$ cat src/rtl/vram_snoop_feeder.sv
// rtl/vram_snoop_feeder.sv - captures CPU writes to the video window and replays them on the VRAM snoop port
// Optional tail-entry write merging is enabled by defining VRAM_SNOOP_MERGE_EN.
module vram_snoop_feeder #(
  parameter int                   FIFO_DEPTH = 8,
  parameter int                   WIN_TAG_W  = 2,
  parameter logic [WIN_TAG_W-1:0] WIN_TAG    = 2'b11
) (
  input  logic                            clk42_i,
  input  logic                            res_i,
  input  logic                            cmd_valid_i,
  input  logic                            cmd_we_i,
  input  logic [19:0]                     cmd_addr_i,
  input  logic [15:0]                     cmd_data_i,
  input  logic [1:0]                      cmd_be_i,
  input  logic                            slot_i,
  input  logic                            ovf_clr_i,
  output logic [19:0]                     vaddr_o,
  output logic [15:0]                     md_o,
  output logic                            wr_o,
  output logic                            double_cas_o,
  output logic [$clog2(FIFO_DEPTH):0]     fifo_level_o,
  output logic                            overflow_o
);
  localparam int AW = $clog2(FIFO_DEPTH);
  localparam int LW = AW + 1;

  logic [18:0]   r_mem_addr [FIFO_DEPTH];
  logic [15:0]   r_mem_data [FIFO_DEPTH];
  logic [1:0]    r_mem_be   [FIFO_DEPTH];
  logic [AW-1:0] r_wptr;
  logic [AW-1:0] r_rptr;
  logic [LW-1:0] r_count;
  logic [19:0]   r_vaddr;
  logic [15:0]   r_md;
  logic          r_wr;
  logic          r_dcas;
  logic          r_ovf;

  logic          w_cap;
  logic          w_pop;
  logic          w_full;
  logic          w_merge;
  logic          w_push;
  logic          w_ovf;
  logic [18:0]   w_head_addr;
  logic [15:0]   w_head_data;
  logic [1:0]    w_head_be;
  logic          w_unused_addr0;

  assign w_unused_addr0 = cmd_addr_i[0];

  assign w_cap  = cmd_valid_i & cmd_we_i & (|cmd_be_i) &
                  (cmd_addr_i[19:20-WIN_TAG_W] == WIN_TAG);
  assign w_pop  = slot_i & (r_count != '0);
  assign w_full = (r_count == LW'(FIFO_DEPTH));

`ifdef VRAM_SNOOP_MERGE_EN
  logic [AW-1:0] w_tail;
  assign w_tail  = r_wptr - AW'(1);
  // With a single entry the tail is also the head; merging into an entry being popped would lose the data.
  assign w_merge = w_cap & (r_count != '0) & ~(w_pop & (r_count == LW'(1))) &
                   (r_mem_addr[w_tail] == cmd_addr_i[19:1]);
`else
  assign w_merge = 1'b0;
`endif

  assign w_push = w_cap & ~w_merge & (~w_full | w_pop);
  assign w_ovf  = w_cap & ~w_merge & w_full & ~w_pop;

  assign w_head_addr = r_mem_addr[r_rptr];
  assign w_head_data = r_mem_data[r_rptr];
  assign w_head_be   = r_mem_be[r_rptr];

  always_ff @(posedge clk42_i) begin
    if (w_push) begin
      r_mem_addr[r_wptr] <= cmd_addr_i[19:1];
      r_mem_data[r_wptr] <= cmd_data_i;
      r_mem_be[r_wptr]   <= cmd_be_i;
    end
`ifdef VRAM_SNOOP_MERGE_EN
    if (w_merge) begin
      r_mem_be[w_tail] <= r_mem_be[w_tail] | cmd_be_i;
      if (cmd_be_i[0]) r_mem_data[w_tail][7:0]  <= cmd_data_i[7:0];
      if (cmd_be_i[1]) r_mem_data[w_tail][15:8] <= cmd_data_i[15:8];
    end
`endif
  end

  always_ff @(posedge clk42_i) begin
    if (res_i) begin
      r_wptr  <= '0;
      r_rptr  <= '0;
      r_count <= '0;
      r_vaddr <= '0;
      r_md    <= '0;
      r_wr    <= 1'b0;
      r_dcas  <= 1'b0;
      r_ovf   <= 1'b0;
    end else begin
      if (w_push) r_wptr <= r_wptr + AW'(1);
      if (w_pop)  r_rptr <= r_rptr + AW'(1);
      r_count <= r_count + LW'(w_push) - LW'(w_pop);
      r_wr    <= w_pop;
      if (w_pop) begin
        // Single-byte writes always present the byte on md[7:0] with the exact byte address.
        case (w_head_be)
          2'b10: begin
            r_vaddr <= {w_head_addr, 1'b1};
            r_md    <= {8'h00, w_head_data[15:8]};
            r_dcas  <= 1'b0;
          end
          2'b01: begin
            r_vaddr <= {w_head_addr, 1'b0};
            r_md    <= {8'h00, w_head_data[7:0]};
            r_dcas  <= 1'b0;
          end
          default: begin
            r_vaddr <= {w_head_addr, 1'b0};
            r_md    <= w_head_data;
            r_dcas  <= 1'b1;
          end
        endcase
      end
      if (w_ovf)          r_ovf <= 1'b1;
      else if (ovf_clr_i) r_ovf <= 1'b0;
    end
  end

  assign vaddr_o      = r_vaddr;
  assign md_o         = r_md;
  assign wr_o         = r_wr;
  assign double_cas_o = r_dcas;
  assign fifo_level_o = r_count;
  assign overflow_o   = r_ovf;

endmodule

$ cat config.mk
export PLATFORM = asap7
export DESIGN_NAME = vram_snoop_feeder
export DESIGN_NICKNAME = d
export VERILOG_FILES = /design/src/rtl/vram_snoop_feeder.sv
export SDC_FILE = /design/constraint.sdc
export NUM_CORES = 1
export LEC_CHECK = 0
export BUFFER_PORTS_ARGS = -buffer_cell BUFx2_ASAP7_75t_R
export CELL_PAD_IN_SITES_DETAIL_PLACEMENT = 2
export CELL_PAD_IN_SITES_GLOBAL_PLACEMENT = 2
export CORE_MARGIN = 3
export CORE_UTILIZATION = 44
export CORNER = TC
export CTS_CLUSTER_DIAMETER = 25
export DETAILED_ROUTE_END_ITERATION = 10
export PLACE_DENSITY_LB_ADDON = 0.1
export REMOVE_ABC_BUFFERS = 1
export SKIP_LAST_GASP = 1
export SLEW_MARGIN = 20
export SYNTH_ARGS = -nofsm -noshare
export SYNTH_HDL_FRONTEND = slang
export SYNTH_SLANG_ARGS = --single-unit
$ cat constraint.sdc
# times in ps, capacitances in fF
create_clock -name clk42_i -period 1080 [get_ports clk42_i]
set_input_delay 108 -clock clk42_i [delete_from_list [all_inputs] [get_ports clk42_i]]
set_output_delay 108 -clock clk42_i [all_outputs]
set_load 0.5 [all_outputs]
==> impl_summary.md, run 1 <==
Critical path
Of all nets on the critical path, the largest fanout is 48. STA puts the critical path data required time at 1158 ps. The category of cells accounting for the largest share of critical-path delay is flip-flops. The worst-case register-to-register setup slack is 578 ps. The data arrival time of the critical path is 580 ps. Together, buffers and inverters on the worst path number 1. The capturing element type of the critical path is a flip-flop. The category of the critical setup timing path is reg -> reg. The slowest stage cell on the critical path is DFFHQNx2_ASAP7_75t_R. The kind of start point of the critical path is a flip-flop. The signal on the critical path passes through INVx2 -> NAND2x1 -> AO33x2 -> OR2x2 -> AOI21x1 -> OA211x2.

The biggest cell delay along the critical path is 146 ps.

Detailed routing
After detailed routing, the average wire length per cell comes to 2.750 um. The first-pass iteration count of the detailed router is 4. The detail route stage leaves a number of antenna-violating nets equal to 0. Wires add up to 5319 um. The post-detailed-route DRC marker count is 0. After the first detailed-routing iteration, the DRC count stood at 329.

Detailed routing inserted a total of 14770 vias. After detailed routing, the number of vias per cell comes to 7.637.

CTS
The number of buffers added by the clock tree synthesis step is 21. The latest clock arrival within the worst-skew pair is 95 ps. The worst-case clock buffer depth is 3.

CTS saw 348 sinks. TritonCTS built the clock tree. The number of instances resized during post-cts repair is 0. The number of buffers inserted to repair setup after CTS is 0.

CTS built an H-tree with a depth of 1. Hold repair after CTS inserted 0 buffers. The clock root buffer is BUFx8_ASAP7_75t_R. The clock transition at the register clock pins on the worst setup and hold paths after CTS is 17 ps.

Timing
Setup repair after global routing left no endpoint under its margin. The final hold violation count came to 0. Timing would allow up to 1993 MHz. Final hold analysis gives a worst-case slack of 32.31 ps. Measured against its own limit, the worst slew margin works out to 27.34%. The total count of max-transition violations in the final report was 0. For the final database, setup skew stands at 10.80 ps. The count of final setup violators is 0. The post-layout worst setup margin is 578.3 ps.

The minimum clock period after layout is 501.7 ps. The slew at the pin with the worst max-slew slack is 232.5 ps. Adding up every negative setup slack in the final design gives 0 ps. Dividing the final minimum period by the clock period gives 46.46%.

Synth
The Yosys step of the flow raised 2 warnings. The average instance area after synthesis is 0.1284 um^2. The netlist area before placement is 224.6 um^2. The most frequently used cell type in the post-synthesis netlist is DFFHQNx1_ASAP7_75t_R. Synthesis produced a netlist whose cell count is 1749. The most used flip-flop cell after synthesis is DFFHQNx1_ASAP7_75t_R.

By area the synthesized netlist is led by DFFHQNx1_ASAP7_75t_R 45%, NAND2x1_ASAP7_75t_R 11%, OA211x2_ASAP7_75t_R 8.8%, AO21x1_ASAP7_75t_R 7.7%, OA21x2_ASAP7_75t_R 5.3%. The post-synthesis register bit count is 348. The netlist uses 32 different library cells. Counting flops with an async set or reset pin after synthesis yields a share of 0%. The portion of synthesized cell area occupied by the leading cell type is 45.18%. Summed over all instances, the cell type with the most area after synthesis is DFFHQNx1_ASAP7_75t_R. The share of synthesized area occupied by flip-flops and latches is 45.18%. Counting instances in the post-synthesis netlist gives the leading cell types as 348 x DFFHQNx1_ASAP7_75t_R, 274 x NAND2x1_ASAP7_75t_R, 197 x AO21x1_ASAP7_75t_R.

Run status
The flow ran to the end, and the final reports show no timing, DRC or antenna violations.

Floorplanning
The die covers 817.6 um^2. The width of the chip is 28.59 um. 87 I/O pins were placed. The die is 28.59 um tall. The initial standard-cell utilization of the core is 45.05%.

The number of placement rows is 82. The core region is 498.5 um^2.

Finish
The relative area change from synthesis to final layout is 4.927%. The share of post-route cells with drive strength above 1 is 30.62%. The layout has 3188 filler cells. The number of diodes is 0. In the final design database the tool counted 1800 nets.

Worst hold path
The worst hold path class is in -> reg.

Flow run
Across the run, the number of max-cap violations was 0.

Global routing
Entering global routing, the biggest net connects 154 pins. The first global-routing pass estimated 7971 um of wire. Summed over all layers, the global routing overflow is 0. The number of global-route vias before repair is 14238.

The total routing resource utilization after global routing is 7.518%.

Placed design
The count of buffers added on input and output ports is 85. Prior to clock tree synthesis, the placed netlist has a worst setup slack of 519.8 ps. Routability-driven placement finished with a final weighted congestion of 0.5362. Summed over all nets, the half-perimeter wirelength after detailed placement is 3083 um.

Power and ir drop
The power density over the cells is 4474 nW/um^2. In this run the static leakage power is 229.5 nW. The peak supply drop is 0.001583 V.
==> registers in the layout, indices dropped and copies added (netlist names), named ones only <==
register	cells
overflow_o	1
r_mem_addr	152
vaddr_o	20
r_mem_data	128
r_mem_be	16
r_wptr	3
r_rptr	3
wr_o	1
double_cas_o	1
md_o	16
fifo_level_o	4
==> where the power goes <==
group          switching (mW)  internal, mW  leakage (nW)
Combinational           0.139         0.147           141
Sequential             0.0261         0.448          75.8
Clock                   0.139         0.155          12.8
Total                   0.304         0.750           230
==> worst paths after layout <==
path,from,end,cells after the start
setup / recovery,flip-flop,md_o[5],6
hold / removal,res_i,fifo_level_o[1],2
setup reg to reg,flip-flop,md_o[5],6
hold reg to reg,r_mem_addr[1][18],r_mem_addr[1][18],1
==> routing by layer <==
metal	wire length (um)	GRT usage, %	vias to the layer above
M5	162	1.707	0
M4	289	1.460	100
M7	0	0	-
M1	-	-	5769
M2	2211	16.75	8456
M3	2655	16.21	445
M6	0	0	0
==> cells by family (layout without fill, tap and decap cells) <==
kind of cell               after synthesis  after routing  synth area share, %
adders and majority gates                1              1              0.09087
DFF                                    348            348                45.18
buffers and inverters                  320            341                8.782
xor gates and xnor gates                 8              8               0.5712
and+or+nand+nor                        569            569                22.48
AOI/OAI and AO/OA                      503            503                22.90
==> area by class of cell <==
| cell class | count | area, um^2 | share of cell area [%] |
|---|---|---|---|
| timing repair buffer | 104 | 8.675 | 3.681 |
| clock buffer | 33 | 8.004 | 3.396 |
| tap | 164 | 4.782 | 2.029 |
| multi-input combinational | 1081 | 103.4 | 43.88 |
| inverter | 199 | 8.777 | 3.724 |
| clock inverter | 5 | 0.5103 | 0.2165 |
| sequential | 348 | 101.5 | 43.07 |
==> stage by stage <==
stage	total power [mW]	instance area, um^2	util, %	cells
after global routing	1.088	235.7	47.27	1934
final	1.055	235.7	47.27	1934
after CTS	1.058	234.8	47.10	1932
after global placement	0.7681	226.3	45.39	1894
after floorplan	0.7046	213.7	-	1628
after detailed placement	0.7706	226.3	45.39	1894
==> layout by cell type (no fill, tap or decap), types with 4 or more instances in the layout <==
cell type               n
AND2x2_ASAP7_75t_R     86
AND3x1_ASAP7_75t_R      7
AO21x1_ASAP7_75t_R    197
AO32x1_ASAP7_75t_R      8
AOI21x1_ASAP7_75t_R     5
BUFx10_ASAP7_75t_R      5
BUFx16f_ASAP7_75t_R    18
BUFx2_ASAP7_75t_R      88
BUFx3_ASAP7_75t_R      15
BUFx4f_ASAP7_75t_R      4
DFFHQNx1_ASAP7_75t_R  346
INVx1_ASAP7_75t_R     194
INVx2_ASAP7_75t_R       5
NAND2x1_ASAP7_75t_R   274
NOR2x1_ASAP7_75t_R    117
OA211x2_ASAP7_75t_R   170
OA21x2_ASAP7_75t_R    117
OR2x2_ASAP7_75t_R       7
OR3x1_ASAP7_75t_R      55
OR4x1_ASAP7_75t_R       8
OR5x1_ASAP7_75t_R       9
XNOR2x2_ASAP7_75t_R     8
No activity file was read; power rests on OpenSTA's default activity.
==> run 2, diff against run 1 <==
Settings changed: CORE_UTILIZATION 44 to 37.
Clock period 1080 ps to 430 ps, I/O delays scaled along.
==> impl_summary.md, run 2 (synthesis gave the netlist of run 1 again) <==
Run status
The flow ran to the end, and the final reports show no timing, DRC or antenna violations.

CTS
Post-CTS timing repair inserted 0 buffers for setup. The cts-stage hold buffer count is 75. The worst-case clock buffer depth is 3.

Clock tree synthesis inserted a total of 21 buffers. The CTS tree is done. The latest clock arrival within the worst-skew pair is 93 ps.

After clock tree synthesis, the repair step resized 0 gates. The sink count of the clock tree is 348. The deepest level of the CTS H-tree is 1. The clock transition at the register clock pins on the worst setup and hold paths after CTS is 22 ps.

The clock root buffer is BUFx8_ASAP7_75t_R.

Detailed routing
The detailed router put a total of 2444 um of wire on M2. The detailed router finished its first iteration with 306 violations. The post-detailed-route DRC marker count is 0. The M4 wirelength from detailed routing is 202 um. The first-pass iteration count of the detailed router is 4. The M3 routed wirelength is 2770 um. The routed layout has 15201 vias. The post-detailed-route count of antenna-violating nets is 0. The total wire length is 5572 um. Dividing the detail-routed wire length by the instance count gives 2.727 um. In the routed layout, each cell is associated on average with a via count of 7.441.

Floorplanning
The die outline height is 30.64 um. The die footprint is 938.7 um^2. The total area inside the core boundary comes to 597.1 um^2. The I/O pin count is 87. The number of placement rows is 90. The width of the chip is 30.64 um. For this configuration, the core starts out at a cell density of 37.62%.

Timing
Setup violations remaining at the end of the flow were counted as 0. The share of the cycle needed by the critical path after routing is 88.07%. Setup repair after global routing left no endpoint under its margin.

The final hold violation count was 0. After routing, the total negative slack on setup checks comes to 0 ps. The total count of max-transition violations in the final report is 0. The minimum clock period after layout is 378.7 ps. The maximum clock rate is 2641 MHz. The minimum hold slack is 2.877 ps. For the final database, setup skew stands at 10.77 ps. The relative max-transition margin is 37.38%.

The slew at the pin with the worst max-slew slack is 200.4 ps.

Power and ir drop
The switching share of total power is 28.60%. The clock share of power is 28.1%. The peak supply drop is 0.003029 V. For this design the ratio of total power to cell area is 10970 nW/um^2.

In this run the power spent charging and discharging nets is 763.6 uW. For this design the static power due to leakage is 238.4 nW. The share of total power dissipated in sequential elements is 44.6%. The share of total power in combinational logic is 27.3%. The total internal power is 1.906 mW.

Finish
The register with the most flip-flops is r_mem_addr. After routing the design area is 243.3 um^2. The leading cell type in the layout, fill and taps excluded is DFFHQNx1_ASAP7_75t_R. Cells with a size suffix above 1 make up 34.08% of the layout.

The utilization after layout is 40.74%. The number of diodes is 0. The top cell types in the final layout, fill and taps aside, are 346 x DFFHQNx1_ASAP7_75t_R, 274 x NAND2x1_ASAP7_75t_R, 197 x AO21x1_ASAP7_75t_R. The relative area change from synthesis to final layout is 8.302%.

The register with the most flip-flops in the layout has 152 of them. The net total in the final layout is 1895.

Global routing
The number of global-route vias before repair was 14585. The total routing resource utilization after global routing is 6.940%. The maximum number of pins on one net before global-route repair is 74. The global-route wire length before repair is 8303 um. After global routing the overflow that remains totals 0.

Placed design
The estimated wirelength of the detail-placed design is 3307 um. The final RePlAce weighted congestion is 0.5318. After detailed placement, the total cell area comes to 228.9 um^2. The number of buffers added on ports is 85.

Critical path
STA puts the critical path data required time at 508 ps. The number of cells on the worst reg-to-reg path is 9. The critical register-to-register path endpoint is fifo_level_o[2]. The setup check on the worst reg-to-reg path leaves a slack of 51 ps. The launch point of the worst reg-to-reg path is fifo_level_o[1]. The capturing element type of the critical path is a flip-flop. The peak fanout along the critical path is 7. The data arrival time of the critical path is 456 ps. The category of the critical setup timing path is reg -> reg.

The kind of start point of the critical path is a flip-flop.

Worst hold path
The worst hold path begins at cmd_data_i[15]. Counting instances, the worst hold path has a depth of 3. The worst min-delay path endpoint is r_mem_data[1][15].

The path class of the tightest hold or removal check is in -> reg.

Flow run
The max-capacitance violation count is 0.
[run 2: cell types whose count changed in the layout (fill, tap and decap cells not counted)]
cell                before  now
BUFx2_ASAP7_75t_R       88  167
BUFx10_ASAP7_75t_R       5    6
BUFx3_ASAP7_75t_R       15   24
BUFx24_ASAP7_75t_R       2    1
INVx3_ASAP7_75t_R        3    2
INVx8_ASAP7_75t_R        2    0
BUFx6f_ASAP7_75t_R       2   10
[run 2: worst max-delay path by stage]
stage                    start              end  depth (start not counted)
2_1_floorplan        r_rptr[0]      vaddr_o[10]                          4
3_3_place_gp   fifo_level_o[1]  fifo_level_o[2]                          9
3_5_place_dp   fifo_level_o[1]  fifo_level_o[2]                          9
4_1_cts        fifo_level_o[1]  fifo_level_o[2]                          9
5_1_grt        fifo_level_o[1]  fifo_level_o[2]                          9
6_report       fifo_level_o[1]  fifo_level_o[2]                          9
[run 2: area by class of cell]
class / instances / area (um^2)
clock buffer: 34 / 8.442
clock inverter: 2 / 0.1458
fill: 3586 / 353.8
inverter: 199 / 8.777
multi-input combinational: 1081 / 103.4
sequential: 348 / 101.5
tap: 180 / 5.249
timing repair buffer: 199 / 15.72
[run 2: stage by stage]
step / total power [mW] / cells / setup WS (ps)
after CTS: 2.695 / 2039 / 55.41
after global routing: 2.758 / 2043 / 46.88
after floorplan: 1.769 / 1628 / -276.3
after detailed placement: 1.948 / 1928 / 54.44
final: 2.670 / 2043 / 51.32
after global placement: 1.942 / 1928 / 55.31
[run 2: worst max-delay path: stages (launching register included)]
cell	delay, ps
DFFHQNx1_ASAP7_75t_R	81
INVx1_ASAP7_75t_R	20
OR5x1_ASAP7_75t_R	68
AND3x1_ASAP7_75t_R	28
AO21x1_ASAP7_75t_R	25
AND2x2_ASAP7_75t_R	24
FAx1_ASAP7_75t_R	26
XNOR2x2_ASAP7_75t_R	42
XNOR2x2_ASAP7_75t_R	28
AND2x2_ASAP7_75t_R	19
[run 2: power groups by stage]
| stage | clock network, mW | registers [mW] | logic (mW) |
|---|---|---|---|
| floorplan | 0 | 1.27 | 0.501 |
| global placement | 0 | 1.22 | 0.720 |
| detailed placement | 0 | 1.22 | 0.725 |
| CTS | 0.761 | 1.19 | 0.741 |
| global route | 0.789 | 1.19 | 0.776 |
| finish | 0.749 | 1.19 | 0.730 |
[run 2: routing by layer]
layer | global-route usage (%) | vias to the layer above | share of wire (%)
M7 | 0 | - | 0
M6 | 0 | 0 | 0
M5 | 1.271 | 0 | 2.8
M4 | 1.173 | 87 | 3.6
M3 | 15.01 | 364 | 50
M2 | 15.89 | 8793 | 44
M1 | - | 5957 | -
==> run 3, diff against run 2 <==
Settings changed: CELL_PAD_IN_SITES_DETAIL_PLACEMENT 2 to unset, CELL_PAD_IN_SITES_GLOBAL_PLACEMENT 2 to unset, CORE_UTILIZATION 37 to 35, PLACE_DENSITY_LB_ADDON 0.1 to unset.
==> impl_summary.md, run 3 (synthesis gave the netlist of run 1 again) <==
CTS
The CTS tree is done. The clock root buffer is BUFx8_ASAP7_75t_R. The number of buffers inserted to repair setup after CTS is 0. The cts-stage hold buffer count is 39. Counting every sink on the clock net gives 348. The number of buffers added by the clock tree synthesis step is 19.

The latest clock arrival within the worst-skew pair is 89 ps. Counting along the longest clock path gives a buffer depth of 3. The deepest level of the CTS H-tree is 1. Once the clock tree was built, the resizer swapped 0 gates to a different size. Clock-pin slew was measured on the worst setup and hold paths at 18 ps.

Power and ir drop
The clock share of power is 26.8%. Summed over all cells, the static leakage comes to 234.7 nW. The switching share of total power is 28.46%. The internal power of the cells totals 1.861 mW. The analysis attributes to net switching a power of 740.4 uW. The sequential share of power is 45.6%. The share of total power in combinational logic is 27.6%. The power density over the cells is 10790 nW/um^2.

The peak supply drop is 0.003795 V.

Critical path
The biggest cell delay along the critical path is 80 ps. The worst setup path is launched from a flip-flop. Traced cell by cell, the critical path runs through INVx1 -> OR5x1 -> AND3x1 -> AO21x1 -> AND2x2 -> FAx1 -> XNOR2x2 -> XNOR2x2 -> AND2x2. Data arrives at the worst endpoint at 449 ps.

In this run the worst path has a maximum fanout of 7. The number of buffers and inverters on the critical path is 1. The cell family contributing the most delay on the critical path is simple AND/OR/NAND/NOR gates. The slowest stage cell on the critical path is DFFHQNx1_ASAP7_75t_R. The worst-case register-to-register setup slack is 60 ps. The data required time of the worst path is 509 ps. The capturing element type of the critical path is a flip-flop. The worst setup path is of the reg -> reg kind.

Flow run
Max-cap violations in this run came to 0.

Detailed routing
The routed design has 4977 um of wire. The detailed router finished its first iteration with 358 violations. Once detail routing completed, the nets flagged for antenna violations numbered 0. The M3 routed wirelength is 2351 um. The routed length on M2 is 2121 um. The M4 wirelength from detailed routing is 406 um. For this run, design rule violations remaining after detail routing come to 0. The average routed wire per standard cell is 2.430 um. The detailed-route vias per instance is 7.300.

The first detailed-routing pass ran for 4 iterations. The total via count after detailed routing is 14950.

Timing
Setup repair after global routing left no endpoint under its margin. In the finished design, the share of the clock period the worst path needs comes to 85.98%. The relative max-transition margin is 37.76%.

The minimum clock period after layout is 369.7 ps. The slew at the pin with the worst max-slew slack is 199.2 ps. Across the routed clock network, the largest skew measured is 8.639 ps. The total count of max-transition violations in the final report is 0. Setup violations remaining at the end of the flow were counted as 0. The final hold violation count is 0. The post-layout worst setup margin is 60.29 ps. The maximum clock rate is 2705 MHz.

Floorplanning
The die is 31.33 um wide. The placeable core region is 627.8 um^2. The initial standard-cell utilization of the core is 35.78%. After floorplanning, the core was divided into 92 placement rows. Pin placement for this block handled 87 I/O pins.

The die covers 981.8 um^2. The die outline height is 31.33 um.

Global routing
The layer carrying the most global-route usage is M2. Global routing used 14.31% of the available M2 tracks. Global routing used 5.884% of the available tracks across all layers. The number of global-route vias before repair came to 13051. The first global-routing pass estimated 7384 um of wire.

In the global route stage, M4 resource usage came out at 1.477%. For this run the aggregate overflow at the end of global routing stands at 0. Global routing consumed, on the M3 layer, 11.84% of the routing resources.

The maximum number of pins on one net before global-route repair is 58.

Finish
The post-route standard cell area excluding fillers is 241.1 um^2. The filler cell count in the final layout is 2958. The register with the most flip-flops is r_mem_addr. Relative to the synthesized area, the layout overhead comes to 7.322%. In the final layout, the share of cells above drive strength 1 is 32.42%. The library cell used most frequently in the layout, excluding fill and tap cells, is DFFHQNx1_ASAP7_75t_R. In the layout the commonest cells are 346 x DFFHQNx1_ASAP7_75t_R, 274 x NAND2x1_ASAP7_75t_R, 197 x AO21x1_ASAP7_75t_R.

The net count of the finished layout is 1851. The register with the most flip-flops in the layout has 152 of them. The repair_antennas step left the layout with diodes totalling 0.

Placed design
The estimated wirelength of the detail-placed design is 3040 um. The placement-stage worst setup slack is 57.38 ps. Once placement finished, the instance area stood at 230.5 um^2. Routability-driven placement finished with a final weighted congestion of 0.5376. In this run the tool buffered the top-level ports with 85 buffer cells.

Worst hold path
The worst hold path class is in -> reg.

Run status
The run finished with clean final reports.
[run 3: cell types whose count changed in the layout (fill, tap and decap cells not counted)]
cell                 delta
BUFx4f_ASAP7_75t_R      -1
BUFx6f_ASAP7_75t_R      +4
BUFx3_ASAP7_75t_R       -6
BUFx2_ASAP7_75t_R      -41
BUFx16f_ASAP7_75t_R     -2
[run 3: cell type report]
type,instances,area [um^2],area share [%]
inverter,199,8.777,3.641
multi-input combinational,1081,103.4,42.90
clock buffer,30,7.611,3.157
clock inverter,2,0.1458,0.06048
sequential,348,101.5,42.11
tap,231,6.736,2.794
timing repair buffer,157,12.86,5.334
[run 3: path summary, 6_finish.rpt]
kind	cells past startpoint	start	to
setup / recovery	9	fifo_level_o[1]	fifo_level_o[2]
hold / removal	3	cmd_addr_i[17]	r_mem_addr[4][16]
setup reg to reg	9	fifo_level_o[1]	fifo_level_o[2]
hold reg to reg	1	r_mem_addr[7][17]	r_mem_addr[7][17]
[run 3: metrics by stage]
step,total power [mW],hold slack [ps],setup TNS [ps],util [%],instances
after floorplan,1.769,38.50,-16739,-,1628
after global placement,1.936,50.71,0,36.71,1977
after detailed placement,1.937,50.77,0,36.71,1977
after CTS,2.622,0.007799,0,38.40,2048
after global routing,2.681,0.6333,0,38.40,2048
final,2.602,3.474,0,38.40,2048
[run 3: power groups by stage]
| stage | Sequential (mW) | Clock (mW) | Combinational, mW |
|---|---|---|---|
| 6_report | 1.19 | 0.697 | 0.717 |
| 5_1_grt | 1.19 | 0.731 | 0.759 |
| 4_1_cts | 1.19 | 0.706 | 0.726 |
| 3_5_place_dp | 1.22 | 0 | 0.716 |
| 3_3_place_gp | 1.22 | 0 | 0.714 |
| 2_1_floorplan | 1.27 | 0 | 0.501 |
[run 3: layer usage]
metal	vias to the layer above	part of all wire, %
M1	5867	-
M2	8413	43
M3	604	47
M4	66	8.2
M5	0	2.0
M6	0	0
M7	-	0
[run 3: tightest hold or removal path, cell delays in order]
cell                delay, ps
BUFx2_ASAP7_75t_R          15
BUFx2_ASAP7_75t_R          24
AO21x1_ASAP7_75t_R         24
